==> src/rtl/pulse_pkg.sv <==
// rtl/pulse_pkg.sv - shared types and helpers for the pulse counter
package pulse_pkg;

  typedef enum logic {ST_RUN, ST_DONE} pulse_state_t;

  // All-ones value for a counter of the given width (widths up to 16)
  function automatic logic [15:0] cnt_max(input int unsigned bits);
    return 16'((32'd1 << bits) - 32'd1);
  endfunction

endpackage

==> src/rtl/pulse_evt_cnt.sv <==
// rtl/pulse_evt_cnt.sv - saturating event counter, cleared only by reset
module pulse_evt_cnt #(
  parameter int P_EVT_BIT = 16
) (
  input  logic                 clk,
  input  logic                 resetn,
  input  logic                 inc,
  output logic [P_EVT_BIT-1:0] value
);

  always_ff @(posedge clk or negedge resetn) begin
    if (!resetn) begin
      value <= '0;
    end else if (inc && (value != '1)) begin
      value <= value + P_EVT_BIT'(1);
    end
  end

endmodule

==> src/rtl/pulse_counter.sv <==
// rtl/pulse_counter.sv - loadable up-counter with wrap pulse, event count and one-shot mode
module pulse_counter
  import pulse_pkg::*;
#(
  parameter int P_BIT     = 4,
  parameter int P_ONESHOT = 0,
  parameter int P_EVT_BIT = 16
) (
  input  logic                 clk,
  input  logic                 resetn,
  input  logic                 enable,
  input  logic                 wenable,
  input  logic [P_BIT-1:0]     wcount,
  output logic [P_BIT-1:0]     count,
  output logic                 carry,
  output logic [P_EVT_BIT-1:0] carry_cnt,
  output logic                 done
);

  localparam logic [P_BIT-1:0] CNT_MAX = P_BIT'(cnt_max(P_BIT));

  pulse_state_t state;
  logic         done_q;
  logic         wrap;

  // A load in the same cycle as max->0 suppresses the wrap entirely
  assign wrap = !wenable && enable && (state == ST_RUN) && (count == CNT_MAX);

  always_ff @(posedge clk or negedge resetn) begin
    if (!resetn) begin
      state  <= ST_RUN;
      count  <= '0;
      carry  <= 1'b0;
      done_q <= 1'b0;
    end else begin
      carry <= wrap;
      if (wenable) begin
        count  <= wcount;
        state  <= ST_RUN;
        done_q <= 1'b0;
      end else if (enable && (state == ST_RUN)) begin
        count <= count + P_BIT'(1);
        if ((P_ONESHOT != 0) && (count == CNT_MAX)) begin
          state  <= ST_DONE;
          done_q <= 1'b1;
        end
      end
    end
  end

  assign done = (P_ONESHOT != 0) ? done_q : 1'b0;

  pulse_evt_cnt #(
    .P_EVT_BIT(P_EVT_BIT)
  ) u_evt_cnt (
    .clk   (clk),
    .resetn(resetn),
    .inc   (wrap),
    .value (carry_cnt)
  );

endmodule

==> config.mk <==
export PLATFORM = asap7
export DESIGN_NAME = pulse_counter
export DESIGN_NICKNAME = d
export VERILOG_FILES = /design/src/rtl/pulse_pkg.sv /design/src/rtl/pulse_evt_cnt.sv /design/src/rtl/pulse_counter.sv
export SDC_FILE = /design/constraint.sdc
export NUM_CORES = 1
export LEC_CHECK = 0
export ABC_AREA = 1
export BUFFER_PORTS_ARGS = -buffer_cell BUFx2_ASAP7_75t_R
export CORE_ASPECT_RATIO = 1.2
export CORE_MARGIN = 1
export CORE_UTILIZATION = 40
export CORNER = BC
export DETAILED_ROUTE_END_ITERATION = 8
export PLACE_DENSITY_LB_ADDON = 0.3
export SLEW_MARGIN = 25
export SYNTH_ARGS = -nofsm -noshare
export SYNTH_HDL_FRONTEND = slang
export SYNTH_SLANG_ARGS = --single-unit
==> constraint.sdc <==
# times in ps, capacitances in fF
create_clock -name clk -period 250 [get_ports clk]
set_clock_uncertainty 10 [all_clocks]
set_input_delay 25 -clock clk [delete_from_list [all_inputs] [get_ports clk]]
set_output_delay 25 -clock clk [all_outputs]
set_load 2 [all_outputs]
### After elaboration in Yosys (flattened, before gate mapping)

Cells that the tools add are included.

| word-level totals | value |
|---|---|
| register bits | 21 |
| bits of input ports | 8 |
| output and inout bits | 22 |

| operators by class | value |
|---|---|
| add/sub/neg operators | 2 |
| eq/ne operators | 2 |
| muxes and demuxes | 2 |
| reduce and logical (&&, ||, !) cells | 5 |

Operators by type and width:

| cell | count |
|---|---|
| adder 16 x 1 -> 16 bit (second input constant) | 1 |
| inequality test 16 bit (second input constant) | 1 |
| two-way mux 4 bit | 2 |
| adder 4 x 1 -> 4 bit (second input constant) | 1 |
| equality test 4 bit (second input constant) | 1 |
| logical AND 1 bit | 3 |
| nonzero test 2 bit | 1 |
| logical NOT 1 bit | 1 |

### Logic depth before layout (Yosys ltp)

Gate-level depths: netlist of the first run.

| depth | value |
|---|---|
| word-level depth | 4 |
| gate-level depth with buffers | 8 |

### By module

Synthesis of the first run repeated with hierarchy kept, for this count alone.

| second synthesis, totals | value |
|---|---|
| cells, all modules | 158 |
| area, all modules | 21.491 um^2 |

Modules (own cells, without submodules):

| module | times used | cells each | area an instance (um^2) | seq. area each (um^2) |
|---|---|---|---|---|
| pulse_evt_cnt | 1 | 124 | 16.665 | 6.065 |
| pulse_counter | 1 | 34 | 4.826 | 1.895 |

### Worst setup path after synthesis of the first run

OpenSTA, ideal clock, no wires.

| path | value |
|---|---|
| kind | register to register |
| start point | register u_evt_cnt.value[3] |
| end point | register u_evt_cnt.value[10] |
| data arrival time | 166.7 ps |
| required time | 225.0 ps |
| setup slack | 58.2 ps |
| stages on the path, launching flop included | 8 |
| period minus slack after synthesis | 191.8 ps |
| cell sequence | DFFASRHQNx1 > NOR2x2 > NAND2x2 > NOR2x2 > NAND2x2 > NAND2x2 > BUFx12f > OAI21x1 |

| between the ends | value |
|---|---|
| cells in the longest elaborated chain, start to end | 2 |
| elaborated cells between the ends (all ways) | 3 |
| those cells by class | 1 x add/sub; 1 x eq/ne; 1 x reduce/logical |

Ends and longest elaborated chain:

| element | line | RTL |
|---|---|---|
| start, declared | pulse_evt_cnt.sv:8 | `output logic [P_EVT_BIT-1:0] value` |
| start signal, assigned | pulse_evt_cnt.sv:15 | `value <= value + P_EVT_BIT'(1);` |
| parallel branches: the longest is 2 deep, another holds adder 16 x 1 -> 16 bit | - |  |

Parallel ways; which one is timed is not known.
A chain may end at the register's enable or synchronous reset.

### Worst setup path in the final report of the first run

| path | value |
|---|---|
| start point | register u_evt_cnt.value[3] |
| end point | register u_evt_cnt.value[9] |

Same word-level chain as after synthesis.

==> summary.txt, run 1 <==
GRT Total Usage -> 5.38%
Mean area per synthesized cell -> 0.134 µm²
Insertion delay to the later sink of the worst-skew pair -> 35 ps
Via Count -> 1426
Total Nets Final -> 228
Synth cell count leaders -> INVx1 (27), NAND2x1 (26), DFFASRHQNx1 (21), NOR2x1 (21), OAI21x1 (14)
Wire per inst -> 1.27 µm
Initial Util -> 41.1%
Setup TNS -> 0 ps
Drt first-iter violations -> 29
Row count -> 29
Dpl ws -> 42.0 ps
Tmin final -> 211 ps
Cts repair resizes -> 0
First-pass GRT wire length -> 600 µm
Vias per inst -> 5.15
Post-synth cell types -> 24
I/O pins -> 30
Share of cells above drive strength 1 -> 34.7%
Most used cell, CP -> NAND2x2
Max-cap viol count -> 0
Max-slew headroom -> 76.2%
Synthesized area -> 21.4 µm²
Post-synth top area share -> 37.2%
Worst reg-to-reg setup slack -> 39 ps
Fmax -> 4.74 GHz
Sink of the worst hold path -> count[3]
Postcts setup bufs -> 0
Critical Path, Cell by Cell -> NOR2x2 -> NAND2x2 -> NOR2x2 -> NAND2x2 -> NAND2x2 -> NAND2x1 -> NAND2x1
RSZ-0062 raised after global routing -> false
Area Growth Syn to Fin -> 25.2%
Measured slew at the worst slew-check pin -> 76.1 ps
Critical path endpoint category -> register
M2 global-route usage -> 11.0%
Final slew viol count -> 0
Vias in the first global route -> 1401
Slowest Stage Delay on Critical Path -> 65 ps
Most used routing layer in global routing -> M3
Sink Count -> 21
FF-to-FF path depth -> 7
Top FF cell, synth -> DFFASRHQNx1
Fraction of registers with async set/reset -> 100%
Die Y -> 10.0 µm
Most common cell in the netlist -> INVx1
# diodes -> 0
Delay-heaviest family, CP -> simple AND/OR/NAND/NOR gates
Die Area -> 86.8 µm²
Finished Layout Cells -> 277
Crit-path slowest cell -> DFFASRHQNx1
Yosys top cell by area -> DFFASRHQNx1
Post-Synthesis Cells -> 160
Root buffer cell -> BUFx2
HP Start -> wcount[3]
CP Max Fanout -> 15
CP bufs+invs -> 0
Hold-fix buffers, CTS -> 9
Final setup viols -> 0
Power Total -> 355 µW
M4 global-route usage -> 1.54%
RD Place Congestion -> 0.492
Min-Delay Path Class -> primary input to register
Critical Path Start Type -> register
Post-route worst setup slack -> 39.0 ps
Final Hold Viols -> 0
Yosys synthesis warning count -> 1
Pwr dens -> 13300 mW/mm²
Clk pin slew, worst setup/hold paths -> 27 ps
Clock buffer count from CTS -> 3
Top cells by area, synth -> DFFASRHQNx1 (37%), NAND2x1 (11%), XOR2x2 (9.0%), NOR2x1 (8.6%), OAI21x1 (7.6%)
FF+latch count, synth -> 21
H-tree depth -> 1
Pleak -> 0.0139 µW
Die Wd -> 8.68 µm
Largest net degree at the start of global routing -> 22
Worst Path Required -> 262 ps
CTS tree -> built
R2R Path End -> u_evt_cnt.value[9]
Routed Antenna Nets -> 0
Post-synthesis sequential area ratio -> 37.2%
Grt M3 use -> 11.2%
Kind of critical path -> register to register
Total Wirelength -> 351 µm
First drt pass iteration count -> 2
Post-route DRC -> 0
Area of the core -> 52.0 µm²
Post-placement cell count -> 264
R2R Path Start -> u_evt_cnt.value[3]
PortBufs -> 28
Fin crit share -> 84.4%
Run status -> finished clean
WHS -> 1.18 ps
Critical Path AT -> 223 ps
Max Root-Sink Buffers -> 2
Grt total ovfl -> 0
Post-detail-place hpwl -> 287 µm
Hold depth -> 4
Maximum VDD drop -> 0.00251 V
## kinds of logic after synthesis
family / count (synthesis) / share of synthesized area, %
DFF: 21 / 37.2
buffers and inverters: 31 / 7.63
xor gates and xnor gates: 13 / 9.75
AOI/OAI and AO/OA: 24 / 12.9
other: 2 / 0.409
and+or+nand+nor: 69 / 32.1
## registers in the layout (all words and copies together) (netlist names)
signal and flops:
carry 1, count 4, u_evt_cnt.value 16
## worst max-delay path by stage
stage | startpoint | to | slack [ps] | cells after the start
after floorplan | u_evt_cnt.value[3] | u_evt_cnt.value[10] | 58 | 7
after global placement | u_evt_cnt.value[3] | u_evt_cnt.value[4] | 45 | 7
after detailed placement | u_evt_cnt.value[3] | u_evt_cnt.value[4] | 42 | 7
after CTS | u_evt_cnt.value[3] | u_evt_cnt.value[9] | 39 | 7
after global routing | u_evt_cnt.value[3] | u_evt_cnt.value[9] | 28 | 7
final | u_evt_cnt.value[3] | u_evt_cnt.value[9] | 39 | 7
## placed cells by master (no fill, tap or decap)
cell type     n
AND2x2        5
AND3x1        2
AND4x1        1
AND4x2        1
AO21x1        1
AO221x1       1
AO32x1        1
AOI21x1       4
BUFx12        1
BUFx2        40
DFFASRHQNx1  21
INVx1        27
INVx2         2
NAND2x1      26
NAND2x2       6
NAND3x1       2
NOR2x1       21
NOR2x2        5
OA21x2        3
OAI21x1      14
TIEHIx1      21
TIELOx1       1
XNOR2x2       1
XOR2x2       12
## worst reg2reg max path, delay by kind of cell, from the launching register on
kind             cells  stage delay, ps
AND/OR/NAND/NOR      7             124
flip-flops           1              65
## cell type report
class                           count  area, µm²
Clock buffer                        4      0.452
Fill cell                         313       25.2
Inverter                           29       1.30
Multi-Input combinational cell    106       11.7
Sequential cell                    21       7.96
Tap cell                           58       1.69
Tie cell                           22      0.962
Timing Repair Buffer               37       2.70
## power breakdown
part	switching [µW]	total (µW)	internal, µW
combinational	63.4	127	63.2
clock	40.0	83.4	43.4
sequential	27.4	145	118
total	131	355	224
## metal layers
metal  vias to the layer above  wire length, µm
M1                         578                -
M2                         763              125
M4                          27               23
M7                           -                0
M3                          58              183
M5                           0               18
M6                           0                0
## through the flow
| stage | utilization (%) | instance area, µm² |
|---|---|---|
| finish | 51.5 | 26.8 |
| global route | 51.5 | 26.8 |
| CTS | 51.5 | 26.8 |
| detailed placement | 49.3 | 25.7 |
| global placement | 49.3 | 25.7 |
| floorplan | - | 22.3 |
No activity file was read; power rests on OpenSTA's default activity.
==> inputs of run 2 (changes only) <==
ABC_AREA = 0   (was 1)
clock period = 170 ps   (was 250 ps; I/O delays follow)
==> run 2 against run 1 <==
  * The flow now finishes with violations (setup timing)
  * Final cell count shrank 5.8%
  * Sequential cell count did not move
  * Die area fell by 19%
  * Critical path depth down 1
  * Setup slack got worse by 86 ps
  * Combinational power decreased by 11%
  * Register-to-register slack got worse by 86 ps
  * Global-route usage is 0.76 points higher
  * Core utilization increased by 13 points
  * First-iteration DRC count shrank 14%
  * Wire length decreased by 7.4%
  * Critical endpoint is now u_evt_cnt.value[14]
  * Largest power group unchanged
  * Highest routed layer unchanged
==> summary.txt, run 2 <==
Pwr dens -> 15800 mW/mm² (+19%)
Max Root-Sink Buffers -> 2 (unchanged)
CP Max Fanout -> 4 (-11)
Via Count -> 1294 (-9.3%)
Final Hold Viols -> 0 (unchanged)
Pleak -> 0.0149 µW (+7.2%)
Vias per inst -> 4.96 (-3.7%)
Synth cell count leaders -> INVx1 (25), DFFASRHQNx1 (21), XNOR2x2 (12)
Min-Delay Path Class -> primary input to register
Max reg flops -> 16 (unchanged)
Tmin final -> 216 ps (+5.53 ps)
Most common cell after layout, fill and taps aside -> BUFx2
Worst reg-to-reg setup slack -> -46 ps (-86 ps)
Synthesized area -> 16.4 µm² (-23%)
Setup TNS -> -603 ps (-603 ps)
FF+latch count, synth -> 21 (unchanged)
Most common cell in the netlist -> INVx1
FF-to-FF path depth -> 6 (-1)
Fill cells -> 206 (-34%)
Fmax -> 4.62 GHz (-2.6%)
Clock buffer count from CTS -> 3 (unchanged)
Seq. cell area -> 7.96 µm² (unchanged)
Hold depth -> 4 (unchanged)
Post-route worst setup slack -> -46.5 ps (-85.5 ps)
Post-route DRC -> 0 (unchanged)
Fraction of registers with async set/reset -> 100% (unchanged)
Failing checks -> setup timing
Share of cells above drive strength 1 -> 47.9% (+13 points)
Fin crit share -> 127% (+43 points)
Vias in the first global route -> 1306 (-6.8%)
Total Nets Final -> 220 (-3.5%)
Row count -> 25 (-14%)
Drt first-iter violations -> 25 (-14%)
Top FF cell, synth -> DFFASRHQNx1
Max-slew headroom -> 78.8% (+2.5 points)
Run status -> complete, but fails checks
RD Place Congestion -> 0.501 (+1.9%)
Die Y -> 9.01 µm (-10%)
Clk pin slew, worst setup/hold paths -> 26 ps (about the same)
Post-synth cell types -> 24 (unchanged)
Routed Antenna Nets -> 0 (unchanged)
First-pass GRT wire length -> 544 µm (-9.3%)
Area Growth Syn to Fin -> 53.6%
Sink of the worst hold path -> count[0]
Final setup viols -> 16 (+16)
Sink Count -> 21 (unchanged)
Measured slew at the worst slew-check pin -> 67.9 ps (-8.15 ps)
PortBufs -> 28 (unchanged)
Biggest regs -> u_evt_cnt.value: 16 flops, count: 4 flops, carry: 1 flops
Area of the core -> 39.0 µm² (-25%)
Insertion delay to the later sink of the worst-skew pair -> 35 ps (about the same)
Post-Synthesis Cells -> 114 (-29%)
Total Wirelength -> 325 µm (-7.4%)
Maximum VDD drop -> 0.00677 V (+170%)
Footprint of the multi-input gates -> 7.09 µm² (-39%)
Root buffer cell -> BUFx2
CTS tree -> built
RSZ-0062 raised after global routing -> true
WHS -> 4.46 ps (+3.28 ps)
Yosys top cell by area -> DFFASRHQNx1
Die Wd -> 7.84 µm (-9.6%)
Max-cap viol count -> 0 (unchanged)
Die Area -> 70.7 µm² (-19%)
Yosys synthesis warning count -> 1 (unchanged)
R2R Path Start -> count[1]
Post-detail-place hpwl -> 258 µm (-10%)
Mean area per synthesized cell -> 0.144 µm² (+7.5%)
GRT Total Usage -> 6.13% (+0.76 points)
Power Total -> 397 µW (+12%)
Most frequent cells in the layout -> BUFx2 (42), BUFx3 (32), INVx1 (25), DFFASRHQNx1 (21), TIEHIx1 (21)
Critical Path Start Type -> register
Grt total ovfl -> 0 (unchanged)
First drt pass iteration count -> 2 (unchanged)
Worst Path Required -> 183 ps (-79 ps)
Critical path endpoint category -> register
HP Start -> wcount[0]
Post-synth top area share -> 48.6% (+11 points)
# diodes -> 0 (unchanged)
Largest Register -> u_evt_cnt.value
Top cells by area, synth -> DFFASRHQNx1 (49%), XNOR2x2 (12%), INVx1 (6.7%), OR4x1 (4.4%), AO21x1 (4.3%)
Largest net degree at the start of global routing -> 22 (unchanged)
Wire per inst -> 1.25 µm (-1.7%)
Kind of critical path -> register to register
H-tree depth -> 1 (unchanged)
R2R Path End -> u_evt_cnt.value[14]
I/O pins -> 30 (unchanged)
Post-synthesis sequential area ratio -> 48.6% (+11 points)
Initial Util -> 42.0% (+0.89 points)
Critical Path AT -> 229 ps (+6 ps)
Final slew viol count -> 0 (unchanged)
-- run 2: through the flow --
step	area, µm²	utilization, %	cells	setup slack, ps
final	25.2	64.6	261	-46.5
after global routing	25.2	64.6	261	-51.2
after CTS	24.8	63.7	257	-46.6
after detailed placement	23.2	59.6	240	-46.4
after global placement	23.2	59.6	240	-43.7
after floorplan	17.3	-	134	-54.7
-- run 2: what timing repair did --
item,in CTS,in global routing
gates resized for setup,3,0
pin swaps,6,6
hold buffers,10,1
hold endpoints to repair,25,1
setup endpoints to repair,17,17
setup buffers,3,3
-- run 2: how the worst max path moves through the flow --
| stage | slack, ps | from | cells after the start | end |
|---|---|---|---|---|
| 2_1_floorplan | -55 | count[0] | 6 | u_evt_cnt.value[14] |
| 3_3_place_gp | -44 | count[1] | 6 | u_evt_cnt.value[14] |
| 3_5_place_dp | -46 | count[1] | 6 | u_evt_cnt.value[14] |
| 4_1_cts | -47 | count[1] | 6 | u_evt_cnt.value[15] |
| 5_1_grt | -51 | count[1] | 6 | u_evt_cnt.value[14] |
| 6_report | -46 | count[1] | 6 | u_evt_cnt.value[14] |
-- run 2: area by class of cell --
| cell class | count | area share, % |
|---|---|---|
| clock buffer | 4 | 1.80 |
| multi-input combinational | 64 | 28.1 |
| tie | 22 | 3.82 |
| inverter | 26 | 4.69 |
| timing repair buffer | 74 | 24.1 |
| tap | 50 | 5.79 |
| sequential | 21 | 31.6 |
-- run 2: metal layers --
metal	up-vias	wire (µm)	global-route usage, %
M1	539	-	-
M2	684	109	11.5
M3	54	175	13.1
M4	17	26	2.60
M5	0	13	2.72
M6	0	0	0
M7	-	0	0
-- run 2: power by group --
part,internal [µW],switching [µW]
Clock,63.8,58.6
Sequential,156,6.63
Combinational,61.0,51.5
-- run 2: kinds of logic (layout without fill, tap and decap cells) --
group           after synthesis  after routing  synth area share, %
xor+xnor                     13             13                 12.8
compound gates               12             12                 6.94
flops                        21             21                 48.6
simple gates                 39             39                 23.5
buf+inv                      27            104                 7.65
other cells                   2             22                0.534
-- run 2: worst max-delay path: stages (launching register included) --
cell,delay [ps]
DFFASRHQNx1,46
OR2x2,22
OR5x2,45
INVx4,8
AND4x1,29
AND4x1,28
XNOR2x1,16
==> inputs of run 3 (changes only) <==
==> constraint.sdc (replaced) <==
# times in ps, capacitances in fF
create_clock -name clk -period 170 [get_ports clk]
set_clock_uncertainty 10 [all_clocks]
set_input_delay 8.5 -clock clk [delete_from_list [all_inputs] [get_ports clk]]
set_output_delay 8.5 -clock clk [all_outputs]
set_load 2 [all_outputs]
==> run 3 against run 2 <==
  * Sequential power about the same
  * Critical endpoint unchanged
  * The run still ends with setup timing unresolved
  * Design area increased by 1.4%
  * Core utilization increased by 0.93 points
  * Register-to-register slack about the same
  * Power increased by 1.0%
  * Non-clock buffer count increased by 5
  * Count of clock-buffer cells in the layout unchanged
  * Via count increased by 2.2%
  * Final cell count increased by 1.9%
==> summary.txt, run 3 (synthesized netlist as in run 2, its figures left out) <==
Run status -> complete, but fails checks
Failing checks -> setup timing
Max Root-Sink Buffers -> 2 (unchanged)
Post-detail-place hpwl -> 258 µm (unchanged)
Drt first-iter violations -> 28 (+12%)
Seq. cell area -> 7.96 µm² (unchanged)
RD Place Congestion -> 0.501 (unchanged)
Grt total ovfl -> 0 (unchanged)
CTS tree -> built
Root buffer cell -> BUFx2
Footprint of the multi-input gates -> 7.09 µm² (unchanged)
PortBufs -> 28 (unchanged)
Fill cells -> 202 (-1.9%)
Finished Layout Cells -> 266 (+1.9%)
Die Area -> 70.7 µm² (unchanged)
M2 global-route usage -> 11.6% (+0.056 points)
RSZ-0062 raised after global routing -> true
Critical path endpoint category -> register
Post-route DRC -> 0 (unchanged)
Max reg flops -> 16 (unchanged)
Critical Path AT -> 229 ps (about the same)
Total Nets Final -> 225 (+2.3%)
Clk pin slew, worst setup/hold paths -> 28 ps (+2 ps)
Sink Count -> 21 (unchanged)
Area of the core -> 39.0 µm² (unchanged)
CP Max Fanout -> 4 (unchanged)
Share of cells above drive strength 1 -> 49.1% (+1.2 points)
Pwr dens -> 15700 mW/mm² (-0.40%)
Fin crit share -> 127% (about the same)
Area Growth Syn to Fin -> 55.9%
Final Cell Area -> 25.5 µm² (+1.4%)
Most common cell after layout, fill and taps aside -> BUFx2
Dpl ws -> -46.4 ps (unchanged)
Clock buffer count from CTS -> 3 (unchanged)
Vias per inst -> 4.97 (+0.32%)
I/O pins -> 30 (unchanged)
H-tree depth -> 1 (unchanged)
Measured slew at the worst slew-check pin -> 68.0 ps (+0.121 ps)
Max-cap viol count -> 0 (unchanged)
Insertion delay to the later sink of the worst-skew pair -> 35 ps (about the same)
# diodes -> 0 (unchanged)
GRT Total Usage -> 6.24% (+0.11 points)
Max-slew headroom -> 78.7% (about the same)
Most frequent cells in the layout -> BUFx2 (47), BUFx3 (32), INVx1 (25), DFFASRHQNx1 (21), TIEHIx1 (21)
Final Hold Viols -> 0 (unchanged)
Via Count -> 1323 (+2.2%)
M4 global-route usage -> 2.66% (+0.061 points)
Post-route worst setup slack -> -46.5 ps (-0.0482 ps)
Maximum VDD drop -> 0.00679 V (+0.35%)
Row count -> 25 (unchanged)
Vias in the first global route -> 1348 (+3.2%)
Fmax -> 4.62 GHz (about the same)
First-pass GRT wire length -> 554 µm (+1.8%)
Wire per inst -> 1.23 µm (-1.3%)
Placed cell areas -> 23.2 µm² (unchanged)
Critical Path Start Type -> register
Min-Delay Path Class -> primary input to asynchronous set/reset pin
Die Y -> 9.01 µm (unchanged)
Kind of critical path -> register to register
Largest Register -> u_evt_cnt.value
Pleak -> 0.0151 µW (+1.4%)
Total Wirelength -> 327 µm (+0.62%)
Biggest regs -> u_evt_cnt.value: 16 flops, count: 4 flops, carry: 1 flops
First drt pass iteration count -> 2 (unchanged)
Grt M3 use -> 13.5% (+0.46 points)
Worst Path Required -> 183 ps (about the same)
Initial Util -> 42.0% (unchanged)
Final setup viols -> 16 (unchanged)
Most used routing layer in global routing -> M3
Routed Antenna Nets -> 0 (unchanged)
Final slew viol count -> 0 (unchanged)
Post-placement cell count -> 240 (unchanged)
Die Wd -> 7.84 µm (unchanged)
Largest net degree at the start of global routing -> 22 (unchanged)
WHS -> 2.73 ps (-1.73 ps)
Tmin final -> 217 ps (+0.0482 ps)
## run 3: final timing paths
path,startpoint,to,slack (ps),cells past startpoint
min in group clk,wcount[1],count[1],9,5
hold / removal,resetn,u_evt_cnt.value[10],3,4
setup reg to reg,count[1],u_evt_cnt.value[14],-47,6
max in group asynchronous,resetn,count[2],129,4
setup / recovery,count[1],u_evt_cnt.value[14],-47,6
hold reg to reg,u_evt_cnt.value[15],u_evt_cnt.value[15],40,2
## run 3: power breakdown
| part | leakage (µW) | switching (µW) | internal [µW] | total, µW |
|---|---|---|---|---|
| clock network | 0.000359 | 59.0 | 63.8 | 123 |
| registers | 0.00246 | 6.65 | 156 | 162 |
| logic | 0.0123 | 52.3 | 63.9 | 116 |
| total | 0.0151 | 118 | 283 | 401 |
## run 3: stage by stage
stage / TNS (ps) / util (%) / total power, µW
2_1_floorplan: -537 / - / 225
6_report: -604 / 65.5 / 401
4_1_cts: -601 / 64.6 / 403
5_1_grt: -673 / 65.5 / 414
3_3_place_gp: -457 / 59.6 / 271
3_5_place_dp: -492 / 59.6 / 271
## run 3: final cells by class
cell class / instances / area share, %
Multi-Input combinational cell: 64 / 27.7
Tap cell: 50 / 5.71
Sequential cell: 21 / 31.2
Timing Repair Buffer: 79 / 25.2
Tie cell: 22 / 3.77
Clock buffer: 4 / 1.77
Inverter: 26 / 4.62
## run 3: worst max-delay path, cell delays in order (launching register included)
cell         delay (ps)
DFFASRHQNx1          46
OR2x2                22
OR5x2                45
INVx4                 8
AND4x1               29
AND4x1               28
XNOR2x1              16
## run 3: what timing repair did
item / CTS / global route
gates cloned: 0 / 0
hold endpoints to repair: 25 / 1
pin swaps: 6 / 6
setup buffers: 3 / 3
setup endpoints to repair: 17 / 17
hold buffers: 15 / 1
resized for setup: 3 / 0
## run 3: routing by layer
layer / share of wire, % / vias to the layer above / routed length (µm)
M1: - / 549 / -
M2: 34 / 705 / 110
M3: 54 / 52 / 178
M4: 8.0 / 17 / 26
M5: 3.7 / 0 / 12
M6: 0 / 0 / 0
M7: 0 / - / 0
